### config.mk
export PLATFORM = asap7
export DESIGN_NAME = calc_entry_fsm
export DESIGN_NICKNAME = d
export VERILOG_FILES = /design/src/rtl/calc_pkg.sv /design/src/rtl/calc_alu.sv /design/src/rtl/calc_entry_fsm.sv
export SDC_FILE = /design/constraint.sdc
export NUM_CORES = 1
export LEC_CHECK = 0
export BUFFER_PORTS_ARGS = -buffer_cell BUFx2_ASAP7_75t_R
export CELL_PAD_IN_SITES_DETAIL_PLACEMENT = 1
export CELL_PAD_IN_SITES_GLOBAL_PLACEMENT = 1
export CORE_MARGIN = 0.75
export CORE_UTILIZATION = 35
export CORNER = TC
export DETAILED_ROUTE_END_ITERATION = 7
export PLACE_DENSITY = 0.64
export SLEW_MARGIN = 20
export SYNTH_ARGS = -nofsm -noshare
export SYNTH_HDL_FRONTEND = slang
export SYNTH_SLANG_ARGS = --single-unit
### constraint.sdc
# times in ps, capacitances in fF
create_clock -name clk -period 508 [get_ports clk]
set_clock_uncertainty 5 [all_clocks]
set_input_delay 25.4 -clock clk [delete_from_list [all_inputs] [get_ports clk]]
set_output_delay 25.4 -clock clk [all_outputs]
set_load 0.5 [all_outputs]
### src/rtl/calc_pkg.sv
// ============================================================================
// Module      : calc_pkg
// Description : Shared definitions for the grid calculator keystroke
//               interpreter: key codes, operator and state encodings, and
//               key-classification helpers.
// Config      : CALC_MULT_EN - when undefined, KEY_MULT is not an operator key
//               and is ignored by the interpreter.
// Revision    : 1.0 - initial release
// ============================================================================
`default_nettype none

package calc_pkg;

  // Key codes delivered by the grid cursor (0x00-0x0F are digits)
  localparam logic [4:0] KEY_ADD  = 5'h10;
  localparam logic [4:0] KEY_MULT = 5'h11;
  localparam logic [4:0] KEY_AND  = 5'h12;
  localparam logic [4:0] KEY_EXE  = 5'h13;
  localparam logic [4:0] KEY_SUB  = 5'h14;
  localparam logic [4:0] KEY_OR   = 5'h15;
  localparam logic [4:0] KEY_CE   = 5'h16;
  localparam logic [4:0] KEY_CLR  = 5'h17;

  typedef enum logic [2:0] {
    OP_ADD  = 3'd0,
    OP_SUB  = 3'd1,
    OP_MULT = 3'd2,
    OP_AND  = 3'd3,
    OP_OR   = 3'd4
  } op_t;

  typedef enum logic [1:0] {
    S_A   = 2'd0,
    S_B   = 2'd1,
    S_RES = 2'd2
  } state_t;

  // True for keys that latch an operator. MULT only counts when the
  // multiplier exists; otherwise it falls through as an ignored code.
  function automatic logic f_is_op_key(input logic [4:0] k);
    case (k)
      KEY_ADD, KEY_SUB, KEY_AND, KEY_OR: return 1'b1;
`ifdef CALC_MULT_EN
      KEY_MULT:                          return 1'b1;
`endif
      default:                           return 1'b0;
    endcase
  endfunction

  function automatic op_t f_key_op(input logic [4:0] k);
    case (k)
      KEY_SUB:  return OP_SUB;
      KEY_MULT: return OP_MULT;
      KEY_AND:  return OP_AND;
      KEY_OR:   return OP_OR;
      default:  return OP_ADD;
    endcase
  endfunction

endpackage

`default_nettype wire

### src/rtl/calc_alu.sv
// ============================================================================
// Module      : calc_alu
// Description : Combinational unsigned ALU, results truncated to W bits.
//               ADD: ovf = carry out. SUB: ovf = borrow, result wraps.
//               MULT: ovf = upper half of product nonzero. AND/OR: ovf = 0.
// Ports       : i_a, i_b  - operands (W bits)
//               i_op      - operator (op_t)
//               o_result  - W-bit result
//               o_ovf     - overflow / borrow flag
// Config      : CALC_MULT_EN - includes the multiplier path when defined.
// Revision    : 1.0 - initial release
// ============================================================================
`default_nettype none

module calc_alu
  import calc_pkg::*;
#(
  parameter int W = 16
) (
  input  logic [W-1:0] i_a,
  input  logic [W-1:0] i_b,
  input  op_t          i_op,
  output logic [W-1:0] o_result,
  output logic         o_ovf
);

  logic [W:0] w_sum;
  logic [W:0] w_diff;

  assign w_sum  = {1'b0, i_a} + {1'b0, i_b};
  // Top bit of the extended difference is set exactly when i_a < i_b
  assign w_diff = {1'b0, i_a} - {1'b0, i_b};

`ifdef CALC_MULT_EN
  logic [2*W-1:0] w_prod;
  assign w_prod = {{W{1'b0}}, i_a} * {{W{1'b0}}, i_b};
`endif

  always_comb begin
    o_result = '0;
    o_ovf    = 1'b0;
    case (i_op)
      OP_ADD: begin
        o_result = w_sum[W-1:0];
        o_ovf    = w_sum[W];
      end
      OP_SUB: begin
        o_result = w_diff[W-1:0];
        o_ovf    = w_diff[W];
      end
`ifdef CALC_MULT_EN
      OP_MULT: begin
        o_result = w_prod[W-1:0];
        o_ovf    = |w_prod[2*W-1:W];
      end
`endif
      OP_AND:  o_result = i_a & i_b;
      OP_OR:   o_result = i_a | i_b;
      default: begin
        o_result = '0;
        o_ovf    = 1'b0;
      end
    endcase
  end

endmodule

`default_nettype wire

### src/rtl/calc_entry_fsm.sv
// ============================================================================
// Module      : calc_entry_fsm
// Description : Keystroke interpreter for the grid calculator. Accumulates
//               operand digits (hex or decimal), latches operators, chains
//               and executes arithmetic, and selects the displayed value.
// Ports       : clk, rst (async, active-high)
//               key_press/key_val - confirmed key and its 5-bit code
//               dec_mode          - 1 = decimal entry, 0 = hex entry
//               restriction       - dec_mode registered, back to the cursor
//               disp_val/disp_sel - displayed value and its source (A/B/R)
//               op_cur, ovf, state - latched operator, overflow, FSM state
// Config      : CALC_MULT_EN - enables the MULT key (0x11) and multiplier.
// Revision    : 1.0 - initial release
// ============================================================================
`default_nettype none

module calc_entry_fsm
  import calc_pkg::*;
#(
  parameter int N_DIGITS = 4
) (
  input  logic                  clk,
  input  logic                  rst,
  input  logic                  key_press,
  input  logic [4:0]            key_val,
  input  logic                  dec_mode,
  output logic                  restriction,
  output logic [4*N_DIGITS-1:0] disp_val,
  output logic [1:0]            disp_sel,
  output logic [2:0]            op_cur,
  output logic                  ovf,
  output logic [1:0]            state
);

  localparam int W  = 4 * N_DIGITS;
  localparam int CW = $clog2(N_DIGITS + 1);
  localparam logic [CW-1:0] c_max_cnt = CW'(N_DIGITS);

  state_t          r_state, w_state_nxt;
  op_t             r_op,    w_op_nxt;
  logic [W-1:0]    r_a,     w_a_nxt;
  logic [W-1:0]    r_b,     w_b_nxt;
  logic [W-1:0]    r_r,     w_r_nxt;
  logic [CW-1:0]   r_cnt_a, w_cnt_a_nxt;
  logic [CW-1:0]   r_cnt_b, w_cnt_b_nxt;
  logic            r_ovf,   w_ovf_nxt;
  logic            r_restr;

  logic            w_dig_ok;
  logic            w_is_op;
  op_t             w_key_op;
  logic [W-1:0]    w_alu_res;
  logic            w_alu_ovf;

  // Shift in one digit in the current radix; the digit limit keeps the
  // decimal value below 10^N_DIGITS, so truncation never occurs there.
  function automatic logic [W-1:0] f_acc(input logic [W-1:0] acc,
                                         input logic [3:0]   d,
                                         input logic         dec);
    if (dec) return (acc * W'(10)) + W'(d);
    else     return (acc << 4) | W'(d);
  endfunction

  assign w_dig_ok = (key_val[4] == 1'b0) &&
                    (!dec_mode || (key_val[3:0] <= 4'd9));
  assign w_is_op  = f_is_op_key(key_val);
  assign w_key_op = f_key_op(key_val);

  calc_alu #(.W(W)) u_alu (
    .i_a      (r_a),
    .i_b      (r_b),
    .i_op     (r_op),
    .o_result (w_alu_res),
    .o_ovf    (w_alu_ovf)
  );

  always_ff @(posedge clk or posedge rst) begin
    if (rst) begin
      r_state <= S_A;
      r_op    <= OP_ADD;
      r_a     <= '0;
      r_b     <= '0;
      r_r     <= '0;
      r_cnt_a <= '0;
      r_cnt_b <= '0;
      r_ovf   <= 1'b0;
      r_restr <= 1'b0;
    end else begin
      r_state <= w_state_nxt;
      r_op    <= w_op_nxt;
      r_a     <= w_a_nxt;
      r_b     <= w_b_nxt;
      r_r     <= w_r_nxt;
      r_cnt_a <= w_cnt_a_nxt;
      r_cnt_b <= w_cnt_b_nxt;
      r_ovf   <= w_ovf_nxt;
      r_restr <= dec_mode;
    end
  end

  always_comb begin
    w_state_nxt = r_state;
    w_op_nxt    = r_op;
    w_a_nxt     = r_a;
    w_b_nxt     = r_b;
    w_r_nxt     = r_r;
    w_cnt_a_nxt = r_cnt_a;
    w_cnt_b_nxt = r_cnt_b;
    w_ovf_nxt   = r_ovf;

    if (key_press) begin
      // CE on a displayed result has nothing to edit, so it acts as CLR
      if ((key_val == KEY_CLR) || ((key_val == KEY_CE) && (r_state == S_RES))) begin
        w_state_nxt = S_A;
        w_op_nxt    = OP_ADD;
        w_a_nxt     = '0;
        w_b_nxt     = '0;
        w_r_nxt     = '0;
        w_cnt_a_nxt = '0;
        w_cnt_b_nxt = '0;
        w_ovf_nxt   = 1'b0;
      end else begin
        case (r_state)
          S_A: begin
            if (w_dig_ok) begin
              if (r_cnt_a < c_max_cnt) begin
                w_a_nxt     = f_acc(r_a, key_val[3:0], dec_mode);
                w_cnt_a_nxt = r_cnt_a + CW'(1);
              end
            end else if (w_is_op) begin
              w_op_nxt    = w_key_op;
              w_b_nxt     = '0;
              w_cnt_b_nxt = '0;
              w_state_nxt = S_B;
            end else if (key_val == KEY_CE) begin
              w_a_nxt     = '0;
              w_cnt_a_nxt = '0;
            end
          end
          S_B: begin
            if (w_dig_ok) begin
              if (r_cnt_b < c_max_cnt) begin
                w_b_nxt     = f_acc(r_b, key_val[3:0], dec_mode);
                w_cnt_b_nxt = r_cnt_b + CW'(1);
              end
            end else if (w_is_op) begin
              // With no B digits yet the key only changes its mind about op
              if (r_cnt_b != '0) begin
                w_a_nxt     = w_alu_res;
                w_ovf_nxt   = w_alu_ovf;
                w_b_nxt     = '0;
                w_cnt_b_nxt = '0;
              end
              w_op_nxt = w_key_op;
            end else if (key_val == KEY_EXE) begin
              w_r_nxt     = w_alu_res;
              w_ovf_nxt   = w_alu_ovf;
              w_state_nxt = S_RES;
            end else if (key_val == KEY_CE) begin
              w_b_nxt     = '0;
              w_cnt_b_nxt = '0;
            end
          end
          S_RES: begin
            if (w_dig_ok) begin
              w_state_nxt = S_A;
              w_op_nxt    = OP_ADD;
              w_a_nxt     = W'(key_val[3:0]);
              w_cnt_a_nxt = CW'(1);
              w_b_nxt     = '0;
              w_cnt_b_nxt = '0;
              w_r_nxt     = '0;
              w_ovf_nxt   = 1'b0;
            end else if (w_is_op) begin
              w_a_nxt     = r_r;
              w_op_nxt    = w_key_op;
              w_b_nxt     = '0;
              w_cnt_b_nxt = '0;
              w_state_nxt = S_B;
            end
          end
          default: w_state_nxt = S_A;
        endcase
      end
    end
  end

  always_comb begin
    disp_val = r_a;
    disp_sel = 2'd0;
    case (r_state)
      S_B: begin
        if (r_cnt_b != '0) begin
          disp_val = r_b;
          disp_sel = 2'd1;
        end
      end
      S_RES: begin
        disp_val = r_r;
        disp_sel = 2'd2;
      end
      default: begin
        disp_val = r_a;
        disp_sel = 2'd0;
      end
    endcase
  end

  assign restriction = r_restr;
  assign op_cur      = r_op;
  assign ovf         = r_ovf;
  assign state       = r_state;

endmodule

`default_nettype wire

==> impl_metrics.xml, run 1 <==
<?xml version="1.0" encoding="UTF-8"?>
<metrics>
  <group name="yosys">
    <metric name="synthFlopType" unit="">DFFASRHQNx1_ASAP7_75t_R</metric>
    <metric name="sequential_fraction_of_the_synthesis_area" unit="%">17.83</metric>
    <metric name="post_synth.cell_area_avg" unit="um2">0.1232</metric>
    <metric name="async_reset_ff_share" unit="%">100.0</metric>
    <metric name="synthesis.area" unit="um2">129.7</metric>
    <metric name="yosys_warnings" unit="">1</metric>
    <metric name="syn-instance-count" unit="">1053</metric>
    <metric name="post_synth_num_cell_types" unit="">49</metric>
    <metric name="ff_latch_count_synth" unit="">61</metric>
  </group>
  <group name="worst_setup_path">
    <metric name="worstSetupEndpointType" unit="">register</metric>
    <metric name="critPathLaunchType" unit="">register</metric>
    <metric name="critical_path.reg2reg.startpoint" unit="">r_a[0]</metric>
    <metric name="critical_path.cell_chain" unit="">AND2x4, FAx1, INVx1, FAx1, INVx1, FAx1, MAJx2, OA211x2, OA211x2, OA21x2, OR2x2, AO21x1, XNOR2x2, AOI221x1, OA221x2, OAI22x1</metric>
    <metric name="worst-path-buf-inv" unit="">2</metric>
    <metric name="cp.arrival" unit="ps">568</metric>
    <metric name="crit_slowest_cell" unit="">DFFASRHQNx1_ASAP7_75t_R</metric>
    <metric name="worst-path-stages" unit="">16</metric>
    <metric name="launching_element_of_the_worst_setup_path" unit="">r_a[0]</metric>
    <metric name="timing.rr.end" unit="">r_a[14]</metric>
    <metric name="worstRegToRegCells" unit="">16</metric>
    <metric name="max_stage_delay" unit="ps">74</metric>
    <metric name="reg2reg_slack" unit="ps">-18</metric>
    <metric name="path_class" unit="">reg2reg</metric>
    <metric name="cp_data_required_time" unit="ps">549</metric>
    <metric name="worst_path_max_fanout" unit="">4</metric>
    <metric name="worst_path_most_repeated_cell" unit="">FAx1_ASAP7_75t_R</metric>
    <metric name="timing.critical_path.max_delay_family" unit="">compound AO/OA/AOI/OAI gates</metric>
  </group>
  <group name="cells_and_area">
    <metric name="area_delta_synth_final" unit="%">11.33</metric>
    <metric name="post-route-cell-area" unit="um2">144.4</metric>
    <metric name="final_cell_count_no_fill" unit="">1326</metric>
    <metric name="n_antenna_cell" unit="">0</metric>
    <metric name="final_net_count" unit="">1202</metric>
    <metric name="drive_gt1_share" unit="%">44.68</metric>
  </group>
  <group name="clocking">
    <metric name="cts_sinks" unit="">61</metric>
    <metric name="cts_made_buffers" unit="">9</metric>
    <metric name="clockBufferDepth" unit="">2</metric>
    <metric name="clkLatencyLatePin" unit="ps">66</metric>
    <metric name="ctsRootBufferMaster" unit="">BUFx4_ASAP7_75t_R</metric>
    <metric name="clk_transition_reported_paths" unit="ps">23</metric>
    <metric name="tritoncts_clock_tree" unit="">built</metric>
    <metric name="htree_levels" unit="">3</metric>
  </group>
  <group name="global_routing">
    <metric name="grt_first_pass_wirelength" unit="um">5466</metric>
    <metric name="global_route.usage.total" unit="%">10.08</metric>
    <metric name="grt_pass1_vias" unit="">9776</metric>
    <metric name="grt_start_max_net_pins" unit="">48</metric>
    <metric name="grt_overflow_total" unit="">0</metric>
  </group>
  <group name="drt">
    <metric name="antenna_violating_nets_post_route" unit="">0</metric>
    <metric name="wl_per_cell" unit="um">2.710</metric>
    <metric name="remaining_drc_errors" unit="">0</metric>
    <metric name="wl_on_m2" unit="um">1497</metric>
    <metric name="via_per_inst" unit="">8.065</metric>
    <metric name="detailedRoute.firstIterationViolations" unit="">215</metric>
    <metric name="postRouteWirelength" unit="um">3594</metric>
    <metric name="drt-pass1-iter-count" unit="">4</metric>
    <metric name="dr_wl_m4" unit="um">250</metric>
    <metric name="m3WireLength" unit="um">1811</metric>
    <metric name="vias" unit="">10690</metric>
  </group>
  <group name="placed_design">
    <metric name="dpl.cell_count" unit="">1291</metric>
    <metric name="place_hpwl" unit="um">2742</metric>
    <metric name="placed_instance_area" unit="um2">140.5</metric>
    <metric name="port_buffers" unit="">33</metric>
    <metric name="preCtsSetupSlack" unit="ps">-20.47</metric>
    <metric name="gp_congestion" unit="">0.5991</metric>
  </group>
  <group name="timing">
    <metric name="timing_worst_slew_pin_value" unit="ps">170.8</metric>
    <metric name="max_slew_margin" unit="%">46.62</metric>
    <metric name="max_clock_freq" unit="GHz">1.900</metric>
    <metric name="setup_violations" unit="">8</metric>
    <metric name="finalWorstPathRequiredPeriod" unit="ps">526.3</metric>
    <metric name="rsz0062_at_grt" unit="">true</metric>
    <metric name="hold_viol_final" unit="">0</metric>
    <metric name="layout_worst_path_cycle_share" unit="%">103.6</metric>
    <metric name="setup_ws" unit="ps">-18.25</metric>
    <metric name="timing.final.max_slew_violations" unit="">0</metric>
  </group>
  <group name="min_path">
    <metric name="hp-class" unit="">in2async</metric>
  </group>
  <group name="floorplanning">
    <metric name="placementRows" unit="">71</metric>
    <metric name="die_x" unit="um">20.75</metric>
    <metric name="floorplan.io_pins" unit="">34</metric>
    <metric name="core-area" unit="um2">368.5</metric>
    <metric name="floorplan.die_area" unit="um2">430.6</metric>
    <metric name="initial_core_util" unit="%">35.20</metric>
    <metric name="floorplan.die.height" unit="um">20.75</metric>
  </group>
  <group name="job">
    <metric name="max_cap_violations" unit="">0</metric>
  </group>
  <group name="power">
    <metric name="total_leakage_power" unit="nW">130.3</metric>
    <metric name="power.density_cell_area" unit="nW/um2">14060</metric>
    <metric name="worst_ir_drop_vdd" unit="mV">3.510</metric>
  </group>
  <group name="status">
    <metric name="outcome" unit="">finished with violations</metric>
    <metric name="violations_in_the_final_reports" unit="">setup timing</metric>
  </group>
</metrics>
## state kept, by name (all words and copies together) (netlist names)
name         cells
r_a             16
state            2
ovf              1
restriction      1
r_cnt_b          3
r_cnt_a          3
op_cur           3
r_r             16
r_b             16
## layout by cell type (no fill, tap or decap), types with 26 or more instances in the layout
cell,instances
OR2x2_ASAP7_75t_R,32
BUFx2_ASAP7_75t_R,39
INVx1_ASAP7_75t_R,74
DFFASRHQNx1_ASAP7_75t_R,61
AND2x2_ASAP7_75t_R,53
XNOR2x2_ASAP7_75t_R,79
XOR2x2_ASAP7_75t_R,26
BUFx3_ASAP7_75t_R,98
AO21x1_ASAP7_75t_R,81
TIEHIx1_ASAP7_75t_R,61
OAI21x1_ASAP7_75t_R,37
AND3x1_ASAP7_75t_R,46
OA21x2_ASAP7_75t_R,55
OR3x1_ASAP7_75t_R,45
MAJx2_ASAP7_75t_R,31
NOR2x1_ASAP7_75t_R,35
NAND2x1_ASAP7_75t_R,65
OAI22x1_ASAP7_75t_R,28
## worst register-to-register path: stages (launching register included)
cell and delay, ps:
DFFASRHQNx1_ASAP7_75t_R 74, AND2x4_ASAP7_75t_R 28, FAx1_ASAP7_75t_R 16, INVx1_ASAP7_75t_R 17, FAx1_ASAP7_75t_R 23, INVx1_ASAP7_75t_R 22
FAx1_ASAP7_75t_R 27, MAJx2_ASAP7_75t_R 35, OA211x2_ASAP7_75t_R 34, OA211x2_ASAP7_75t_R 35, OA21x2_ASAP7_75t_R 28, OR2x2_ASAP7_75t_R 24
AO21x1_ASAP7_75t_R 23, XNOR2x2_ASAP7_75t_R 31, AOI221x1_ASAP7_75t_R 23, OA221x2_ASAP7_75t_R 48, OAI22x1_ASAP7_75t_R 14
## Yosys cell counts (all sizes together), types with 3 or more instances
cell       instances  area, um2
OA222             10      1.750
NOR3               3     0.4811
NAND2             66      5.774
AO22              18      2.362
INV               84      3.762
OR3               45      3.937
AOI221             7      1.429
OA22              24      3.499
XOR2              27      4.345
MAJ               31      4.068
AND2              55      4.811
BUF               91      7.232
DFFASRHQN         61      23.12
AO221             11      1.604
OAI22             28      4.082
AOI211             4     0.6998
AO32              23      2.683
OR4               11      1.123
OR2               32      2.799
NOR2              37      3.295
FA                14      2.858
AOI22              7      1.021
OA21              55      5.613
XNOR2             82      13.19
AND4               9     0.9477
OAI21             37      4.316
AOI21              9      1.050
OA211             21      2.449
AND3              46      4.024
OA31               3     0.6561
AO211              3     0.6998
AO21              82      7.188
NAND3              5     0.8019
OA33               6     0.8748
## area by class of cell
| cell class | instances | area [um2] |
|---|---|---|
| tie | 61 | 2.668 |
| clock inverter | 2 | 0.1604 |
| timing repair buffer | 146 | 12.87 |
| tap | 142 | 4.141 |
| sequential | 61 | 23.12 |
| multi-input combinational | 816 | 95.92 |
| fill | 2316 | 224.1 |
| inverter | 84 | 3.864 |
| clock buffer | 14 | 1.648 |
## repair_timing
action | CTS | global route
pin swaps | 25 | 18
setup buffers | 10 | 6
endpoints found under the hold margin | 17 | 0
setup endpoints to repair | 14 | 15
gates resized for setup | 11 | 1
hold buffers | 4 | 0
## cells by family (layout without fill, tap and decap cells)
group | Yosys count | in the layout | synth area share [%]
compound gates | 351 | 351 | 32.90
simple gates | 311 | 311 | 21.90
buf+inv | 175 | 246 | 8.476
xor+xnor | 109 | 109 | 13.52
flops | 61 | 61 | 17.83
fa+ha+maj | 45 | 45 | 5.339
other cells | 1 | 61 | 0.03372
## worst max path at each step
| stage | slack [ps] | end |
|---|---|---|
| 3_3_place_gp | -16 | r_a[14] |
| 3_5_place_dp | -20 | r_a[12] |
| 6_report | -18 | r_a[14] |
| 4_1_cts | -18 | r_a[14] |
| 5_1_grt | -32 | r_a[14] |
| 2_1_floorplan | -49 | r_a[14] |
## power by group
part	internal [mW]	switching (mW)	total [mW]
sequential	0.193	0.0666	0.260
combinational	0.863	0.790	1.65
clock	0.0602	0.0578	0.118
total	1.12	0.914	2.03
## stage by stage
step / power, mW / hold slack, ps / utilization [%] / setup TNS, ps
final: 2.031 / 2.554 / 39.18 / -62.59
after global routing: 2.112 / 0.1457 / 39.18 / -277.1
after CTS: 2.027 / 0.4554 / 39.06 / -79.57
after floorplan: 1.642 / 10.02 / - / -258.3
after detailed placement: 1.879 / 41.88 / 38.12 / -207.4
after global placement: 1.870 / 43.00 / 38.12 / -138.2
## metal layers
layer / vias up / part of all wire (%) / track usage [%]
M5: 0 / 0.97 / 1.313
M6: 0 / 0 / 0
M7: - / 0 / 0
M2: 6200 / 42 / 24.68
M3: 547 / 50 / 21.16
M4: 35 / 7.0 / 1.488
M1: 3912 / - / -
No activity file was read; power rests on OpenSTA's default activity.
==> inputs of run 2 (changes only) <==
--- a/config.mk
+++ b/config.mk
@@ -5,6 +5,7 @@
 export SDC_FILE = /design/constraint.sdc
 export NUM_CORES = 1
 export LEC_CHECK = 0
+export ABC_AREA = 1
 export BUFFER_PORTS_ARGS = -buffer_cell BUFx2_ASAP7_75t_R
 export CELL_PAD_IN_SITES_DETAIL_PLACEMENT = 1
 export CELL_PAD_IN_SITES_GLOBAL_PLACEMENT = 1
@@ -12,7 +13,7 @@
 export CORE_UTILIZATION = 35
 export CORNER = TC
 export DETAILED_ROUTE_END_ITERATION = 7
-export PLACE_DENSITY = 0.64
+export PLACE_DENSITY = 0.65
 export SLEW_MARGIN = 20
 export SYNTH_ARGS = -nofsm -noshare
 export SYNTH_HDL_FRONTEND = slang
==> constraint.sdc (replaced) <==
# times in ps, capacitances in fF
create_clock -name clk -period 508 [get_ports clk]
set_clock_uncertainty 5 [all_clocks]
set_input_delay 101.6 -clock clk [delete_from_list [all_inputs] [get_ports clk]]
set_output_delay 101.6 -clock clk [all_outputs]
set_load 0.5 [all_outputs]
==> impl_metrics.xml, run 2 <==
<?xml version="1.0" encoding="UTF-8"?>
<metrics>
  <group name="global_routing">
    <metric name="grt_overflow_total" unit="">0</metric>
    <metric name="grt_start_max_net_pins" unit="">41</metric>
    <metric name="grt_pass1_vias" unit="">9129</metric>
    <metric name="global_route.usage.total" unit="%">10.70</metric>
    <metric name="grt_first_pass_wirelength" unit="um">5375</metric>
  </group>
  <group name="drt">
    <metric name="vias" unit="">10130</metric>
    <metric name="m3WireLength" unit="um">1787</metric>
    <metric name="via_per_inst" unit="">7.568</metric>
    <metric name="drt-pass1-iter-count" unit="">4</metric>
    <metric name="remaining_drc_errors" unit="">0</metric>
    <metric name="antenna_violating_nets_post_route" unit="">0</metric>
    <metric name="postRouteWirelength" unit="um">3611</metric>
    <metric name="wl_per_cell" unit="um">2.697</metric>
    <metric name="wl_on_m2" unit="um">1425</metric>
    <metric name="dr_wl_m4" unit="um">313</metric>
    <metric name="detailedRoute.firstIterationViolations" unit="">281</metric>
  </group>
  <group name="yosys">
    <metric name="synthFlopType" unit="">DFFASRHQNx1_ASAP7_75t_R</metric>
    <metric name="async_reset_ff_share" unit="%">100.0</metric>
    <metric name="leading_post_synthesis_cells_by_instance_count" unit="">INVx1_ASAP7_75t_R, NOR2x1_ASAP7_75t_R, AO21x1_ASAP7_75t_R</metric>
    <metric name="synthesis.area" unit="um2">124.5</metric>
    <metric name="cell_types_with_the_largest_area_share_after_synthesis" unit="">DFFASRHQNx1_ASAP7_75t_R, NOR2x1_ASAP7_75t_R, XOR2x2_ASAP7_75t_R</metric>
    <metric name="ff_latch_count_synth" unit="">61</metric>
    <metric name="yosys_warnings" unit="">1</metric>
    <metric name="syn-instance-count" unit="">1086</metric>
    <metric name="synth.top_cell.area_share" unit="%">18.58</metric>
    <metric name="post_synth_num_cell_types" unit="">48</metric>
    <metric name="post_synth.cell_area_avg" unit="um2">0.1146</metric>
    <metric name="synth.most_common_cell" unit="">INVx1_ASAP7_75t_R</metric>
    <metric name="synthDominantAreaCellType" unit="">DFFASRHQNx1_ASAP7_75t_R</metric>
    <metric name="sequential_fraction_of_the_synthesis_area" unit="%">18.58</metric>
  </group>
  <group name="timing">
    <metric name="finalWorstPathRequiredPeriod" unit="ps">487.3</metric>
    <metric name="max_clock_freq" unit="GHz">2.052</metric>
    <metric name="rsz0062_at_grt" unit="">false</metric>
    <metric name="finalHoldWorstSlack" unit="ps">53.43</metric>
    <metric name="max_slew_margin" unit="%">32.42</metric>
    <metric name="hold_viol_final" unit="">0</metric>
    <metric name="timing_worst_slew_pin_value" unit="ps">216.3</metric>
    <metric name="timing.final.max_slew_violations" unit="">0</metric>
    <metric name="tns" unit="ps">0</metric>
    <metric name="setup_violations" unit="">0</metric>
    <metric name="layout_worst_path_cycle_share" unit="%">95.92</metric>
  </group>
  <group name="cells_and_area">
    <metric name="top_registers" unit="">r_a x16, r_b x16, r_r x16</metric>
    <metric name="final_common_cell" unit="">INVx1_ASAP7_75t_R</metric>
    <metric name="drive_gt1_share" unit="%">27.06</metric>
    <metric name="final_net_count" unit="">1219</metric>
    <metric name="area_delta_synth_final" unit="%">9.079</metric>
    <metric name="num-fill-cells" unit="">2272</metric>
    <metric name="post-route-cell-area" unit="um2">135.8</metric>
    <metric name="postLayoutCoreUtil" unit="%">38.67</metric>
    <metric name="most-common-layout-cells" unit="">INVx1_ASAP7_75t_R, NOR2x1_ASAP7_75t_R, AO21x1_ASAP7_75t_R</metric>
    <metric name="n_antenna_cell" unit="">0</metric>
  </group>
  <group name="min_path">
    <metric name="hold_end" unit="">r_r[7]</metric>
    <metric name="hp-class" unit="">reg2reg</metric>
    <metric name="worst_hold_stages" unit="">1</metric>
    <metric name="worst_hold_startpoint" unit="">r_r[7]</metric>
  </group>
  <group name="floorplanning">
    <metric name="floorplan.die_area" unit="um2">414.4</metric>
    <metric name="core-area" unit="um2">351.1</metric>
    <metric name="initial_core_util" unit="%">35.45</metric>
    <metric name="floorplan.io_pins" unit="">34</metric>
    <metric name="placementRows" unit="">69</metric>
    <metric name="die_x" unit="um">20.36</metric>
    <metric name="floorplan.die.height" unit="um">20.36</metric>
  </group>
  <group name="worst_setup_path">
    <metric name="max_stage_delay" unit="ps">83</metric>
    <metric name="critical_path.cell_chain" unit="">XNOR2x2, INVx1, FAx1, INVx1, NAND3x1, NOR2x1, NAND2x2, NOR2x2, NAND2x2, NOR3x2, NAND3x1, NOR2x1, OAI21x1, AOI21x1, OAI21x1</metric>
    <metric name="worstSetupEndpointType" unit="">register</metric>
    <metric name="reg2reg_slack" unit="ps">21</metric>
    <metric name="crit_slowest_cell" unit="">DFFASRHQNx1_ASAP7_75t_R</metric>
    <metric name="timing.critical_path.max_delay_family" unit="">simple AND/OR/NAND/NOR gates</metric>
    <metric name="cp.arrival" unit="ps">528</metric>
    <metric name="timing.rr.end" unit="">r_b[14]</metric>
    <metric name="critical_path.reg2reg.startpoint" unit="">r_b[2]</metric>
    <metric name="critPathLaunchType" unit="">register</metric>
    <metric name="worst_path_max_fanout" unit="">4</metric>
    <metric name="worstRegToRegCells" unit="">15</metric>
    <metric name="cp_data_required_time" unit="ps">549</metric>
    <metric name="path_class" unit="">reg2reg</metric>
    <metric name="worst-path-buf-inv" unit="">2</metric>
  </group>
  <group name="job">
    <metric name="max_cap_violations" unit="">0</metric>
  </group>
  <group name="placed_design">
    <metric name="gp_congestion" unit="">0.5913</metric>
    <metric name="place_hpwl" unit="um">2906</metric>
    <metric name="port_buffers" unit="">33</metric>
    <metric name="placed_instance_area" unit="um2">133.7</metric>
  </group>
  <group name="status">
    <metric name="outcome" unit="">finished clean</metric>
  </group>
  <group name="power">
    <metric name="power.share.switching" unit="%">52.01</metric>
    <metric name="p_total" unit="mW">1.695</metric>
    <metric name="pwr-share-seq" unit="%">14.1</metric>
    <metric name="comb_power_share" unit="%">79.2</metric>
    <metric name="worst_ir_drop_vdd" unit="mV">2.624</metric>
    <metric name="power.density_cell_area" unit="nW/um2">12490</metric>
    <metric name="power.clock.fraction" unit="%">6.7</metric>
    <metric name="intPower" unit="mW">0.8135</metric>
    <metric name="p_sw" unit="mW">0.8819</metric>
    <metric name="total_leakage_power" unit="nW">111.9</metric>
  </group>
  <group name="clocking">
    <metric name="htree_levels" unit="">3</metric>
    <metric name="clkLatencyLatePin" unit="ps">68</metric>
    <metric name="tritoncts_clock_tree" unit="">built</metric>
    <metric name="cts_made_buffers" unit="">9</metric>
    <metric name="clockBufferDepth" unit="">2</metric>
    <metric name="ctsRootBufferMaster" unit="">BUFx4_ASAP7_75t_R</metric>
    <metric name="hold_buffers" unit="">0</metric>
    <metric name="clk_transition_reported_paths" unit="ps">27</metric>
    <metric name="cts_sinks" unit="">61</metric>
  </group>
</metrics>
-- run 2: layout make-up --
class	count	area, um2	area share, %
Clock inverter	6	0.5540	0.4081
Tap cell	138	4.024	2.964
Clock buffer	10	1.123	0.8270
Timing Repair Buffer	86	7.042	5.187
Multi-Input combinational cell	788	88.66	65.31
Inverter	189	8.558	6.304
Tie cell	61	2.668	1.965
Sequential cell	61	23.12	17.03
-- run 2: worst max-delay path by stage --
stage / slack (ps) / from / end / depth (start not counted)
2_1_floorplan: 35 / r_b[1] / r_b[14] / 16
3_3_place_gp: 11 / key_val[2] / r_a[11] / 16
3_5_place_dp: 0.7 / key_val[2] / r_a[11] / 16
4_1_cts: 17 / r_b[1] / r_b[14] / 16
5_1_grt: 1 / r_b[2] / r_b[14] / 15
6_report: 21 / r_b[2] / r_b[14] / 15
-- run 2: kinds of logic after synthesis --
kind of cell    Yosys count  synth area share (%)
flops                    61                 18.58
fa+ha+maj                16                 2.507
buf+inv                 236                 10.19
compound gates          337                 30.59
xor+xnor                 92                 11.93
other cells               1               0.03515
simple gates            343                 26.17
-- run 2: repair_timing --
item / CTS / global route
setup endpoints to repair: 16 / 3
gates cloned: 0 / 0
pin swaps: 0 / 1
setup buffers: 1 / 2
resized for setup: 2 / 0
-- run 2: through the flow --
| stage | std cells | setup slack (ps) |
|---|---|---|
| floorplan | 1146 | 35.46 |
| global placement | 1320 | 11.03 |
| detailed placement | 1320 | 0.7453 |
| CTS | 1337 | 16.53 |
| global route | 1339 | 1.263 |
| finish | 1339 | 20.72 |
-- run 2: worst reg2reg max path: stages (launching register included) --
cell and delay (ps):
DFFASRHQNx1_ASAP7_75t_R 83, XNOR2x2_ASAP7_75t_R 47, INVx1_ASAP7_75t_R 15, FAx1_ASAP7_75t_R 64, INVx1_ASAP7_75t_R 19, NAND3x1_ASAP7_75t_R 25
NOR2x1_ASAP7_75t_R 27, NAND2x2_ASAP7_75t_R 25, NOR2x2_ASAP7_75t_R 18, NAND2x2_ASAP7_75t_R 22, NOR3x2_ASAP7_75t_R 26, NAND3x1_ASAP7_75t_R 22
NOR2x1_ASAP7_75t_R 22, OAI21x1_ASAP7_75t_R 18, AOI21x1_ASAP7_75t_R 14, OAI21x1_ASAP7_75t_R 13
-- run 2: layer usage --
| layer | up-vias | share of wire [%] | track usage, % |
|---|---|---|---|
| M1 | 3718 | - | - |
| M2 | 5827 | 39 | 25.72 |
| M3 | 538 | 49 | 22.04 |
| M4 | 50 | 8.7 | 1.732 |
| M5 | 0 | 2.4 | 2.345 |
| M6 | 0 | 0 | 0 |
| M7 | - | 0 | 0 |
-- run 2: power groups by stage --
stage,clock (mW),combinational [mW],sequential (mW)
2_1_floorplan,0,1.15,0.212
3_3_place_gp,0,1.32,0.243
3_5_place_dp,0,1.33,0.244
4_1_cts,0.114,1.34,0.239
5_1_grt,0.120,1.40,0.243
6_report,0.114,1.34,0.239
==> inputs of run 3 (changes only) <==
--- a/config.mk
+++ b/config.mk
@@ -13,6 +13,7 @@
 export CORE_UTILIZATION = 35
 export CORNER = TC
 export DETAILED_ROUTE_END_ITERATION = 7
+export MAX_ROUTING_LAYER = M5
 export PLACE_DENSITY = 0.65
 export SLEW_MARGIN = 20
 export SYNTH_ARGS = -nofsm -noshare
==> impl_metrics.xml, run 3 (same netlist as run 2, synthesis figures left out) <==
<?xml version="1.0" encoding="UTF-8"?>
<metrics>
  <group name="status">
    <metric name="outcome" unit="">finished clean</metric>
  </group>
  <group name="clocking">
    <metric name="cts_made_buffers" unit="">9</metric>
    <metric name="ctsRootBufferMaster" unit="">BUFx4_ASAP7_75t_R</metric>
    <metric name="clockBufferDepth" unit="">2</metric>
    <metric name="htree_levels" unit="">3</metric>
    <metric name="cts_sinks" unit="">61</metric>
    <metric name="tritoncts_clock_tree" unit="">built</metric>
    <metric name="clkLatencyLatePin" unit="ps">66</metric>
    <metric name="hold_buffers" unit="">0</metric>
    <metric name="clk_transition_reported_paths" unit="ps">25</metric>
  </group>
  <group name="timing">
    <metric name="finalWorstPathRequiredPeriod" unit="ps">486.0</metric>
    <metric name="finalHoldWorstSlack" unit="ps">52.55</metric>
    <metric name="timing_worst_slew_pin_value" unit="ps">209.5</metric>
    <metric name="timing.final.max_slew_violations" unit="">0</metric>
    <metric name="max_slew_margin" unit="%">34.54</metric>
    <metric name="layout_worst_path_cycle_share" unit="%">95.68</metric>
    <metric name="tns" unit="ps">0</metric>
    <metric name="max_clock_freq" unit="GHz">2.057</metric>
    <metric name="hold_viol_final" unit="">0</metric>
    <metric name="rsz0062_at_grt" unit="">false</metric>
    <metric name="setup_violations" unit="">0</metric>
  </group>
  <group name="floorplanning">
    <metric name="placementRows" unit="">69</metric>
    <metric name="floorplan.die_area" unit="um2">414.4</metric>
    <metric name="floorplan.die.height" unit="um">20.36</metric>
    <metric name="die_x" unit="um">20.36</metric>
    <metric name="initial_core_util" unit="%">35.45</metric>
    <metric name="core-area" unit="um2">351.1</metric>
    <metric name="floorplan.io_pins" unit="">34</metric>
  </group>
  <group name="power">
    <metric name="total_leakage_power" unit="nW">111.8</metric>
    <metric name="p_total" unit="mW">1.693</metric>
    <metric name="worst_ir_drop_vdd" unit="mV">2.582</metric>
    <metric name="power.density_cell_area" unit="nW/um2">12470</metric>
  </group>
  <group name="drt">
    <metric name="drt-pass1-iter-count" unit="">4</metric>
    <metric name="postRouteWirelength" unit="um">3618</metric>
    <metric name="vias" unit="">10050</metric>
    <metric name="detailedRoute.firstIterationViolations" unit="">242</metric>
    <metric name="wl_per_cell" unit="um">2.704</metric>
    <metric name="via_per_inst" unit="">7.509</metric>
    <metric name="antenna_violating_nets_post_route" unit="">0</metric>
    <metric name="remaining_drc_errors" unit="">0</metric>
  </group>
  <group name="placed_design">
    <metric name="place_hpwl" unit="um">2917</metric>
    <metric name="port_buffers" unit="">33</metric>
    <metric name="gp_congestion" unit="">0.6484</metric>
  </group>
  <group name="global_routing">
    <metric name="grt_pass1_vias" unit="">9231</metric>
    <metric name="global_route.usage.total" unit="%">13.85</metric>
    <metric name="grt_overflow_total" unit="">0</metric>
    <metric name="grt_start_max_net_pins" unit="">41</metric>
    <metric name="grt_first_pass_wirelength" unit="um">5364</metric>
  </group>
  <group name="worst_setup_path">
    <metric name="worst-path-buf-inv" unit="">1</metric>
    <metric name="crit_slowest_cell" unit="">FAx1_ASAP7_75t_R</metric>
    <metric name="critPathLaunchType" unit="">register</metric>
    <metric name="cp_data_required_time" unit="ps">551</metric>
    <metric name="worst_path_max_fanout" unit="">5</metric>
    <metric name="critical_path.cell_chain" unit="">BUFx3, NOR2x1, NAND2x1, FAx1, NAND2x1, NOR2x2, OAI21x1, NOR2x2, OAI21x1, NOR2x2, XOR2x2, AOI21x1, AOI221x1, OAI21x1</metric>
    <metric name="timing.critical_path.max_delay_family" unit="">simple AND/OR/NAND/NOR gates</metric>
    <metric name="cp.arrival" unit="ps">529</metric>
    <metric name="path_class" unit="">reg2reg</metric>
    <metric name="worstSetupEndpointType" unit="">register</metric>
    <metric name="max_stage_delay" unit="ps">74</metric>
  </group>
  <group name="cells_and_area">
    <metric name="most-common-layout-cells" unit="">INVx1_ASAP7_75t_R, NOR2x1_ASAP7_75t_R, AO21x1_ASAP7_75t_R</metric>
    <metric name="final_common_cell" unit="">INVx1_ASAP7_75t_R</metric>
    <metric name="area_delta_synth_final" unit="%">9.020</metric>
    <metric name="n_antenna_cell" unit="">0</metric>
    <metric name="drive_gt1_share" unit="%">27.00</metric>
    <metric name="top_registers" unit="">r_a x16, r_b x16, r_r x16</metric>
    <metric name="postLayoutCoreUtil" unit="%">38.64</metric>
    <metric name="final_net_count" unit="">1218</metric>
  </group>
  <group name="job">
    <metric name="max_cap_violations" unit="">0</metric>
  </group>
  <group name="min_path">
    <metric name="hp-class" unit="">reg2reg</metric>
  </group>
</metrics>
-- run 3: worst register-to-register path: cells and delay by family, from the launching register on --
kind	cells	stage delay (ps)
fa+ha+maj	1	74
simple gates	6	172
buf+inv	1	30
compound gates	5	92
xor+xnor	1	34
flops	1	63
-- run 3: path summary, 6_finish.rpt --
kind / start / end / slack (ps) / cells after the start
max in group asynchronous: rst / r_a[2] / 307 / 3
worst min register to register: r_r[10] / r_r[10] / 53 / 1
worst min-delay path: r_r[10] / r_r[10] / 53 / 1
worst max-delay path: r_a[0] / r_a[11] / 22 / 14
min in group asynchronous: rst / r_cnt_a[0] / 62 / 2
worst max register to register: r_a[0] / r_a[11] / 22 / 14
-- run 3: area by class of cell --
class	instances	area, um2
clock inverters	5	0.3937
inverters	189	8.558
flip-flops and latches	61	23.12
well taps	138	4.024
multi-input cells	788	88.66
fillers	2324	215.4
clock buffers	11	1.298
repair buffers	85	6.955
tie cells	61	2.668
-- run 3: repair_timing --
| item | in CTS | in global routing |
|---|---|---|
| endpoints found under the setup margin | 16 | 2 |
| setup buffers | 1 | 1 |
| resized for setup | 2 | 0 |
-- run 3: power breakdown --
group	switching (mW)	total [mW]	internal (mW)
registers	0.0602	0.238	0.178
logic	0.754	1.34	0.587
clock network	0.0623	0.113	0.0508
total	0.877	1.69	0.816
-- run 3: layer usage --
layer	track usage (%)	wire length, um
M7	-	0
M2	25.77	1475
M4	2.035	294
M3	22.28	1796
M6	-	0
M5	1.350	51
-- run 3: stage by stage --
| stage | instances | worst slack, ps | area (um2) |
|---|---|---|---|
| floorplan | 1146 | 35.46 | 127.1 |
| global placement | 1320 | 11.10 | 133.7 |
| detailed placement | 1320 | 4.918 | 133.7 |
| CTS | 1337 | 16.77 | 135.6 |
| global route | 1338 | 0.02098 | 135.7 |
| finish | 1338 | 21.96 | 135.7 |
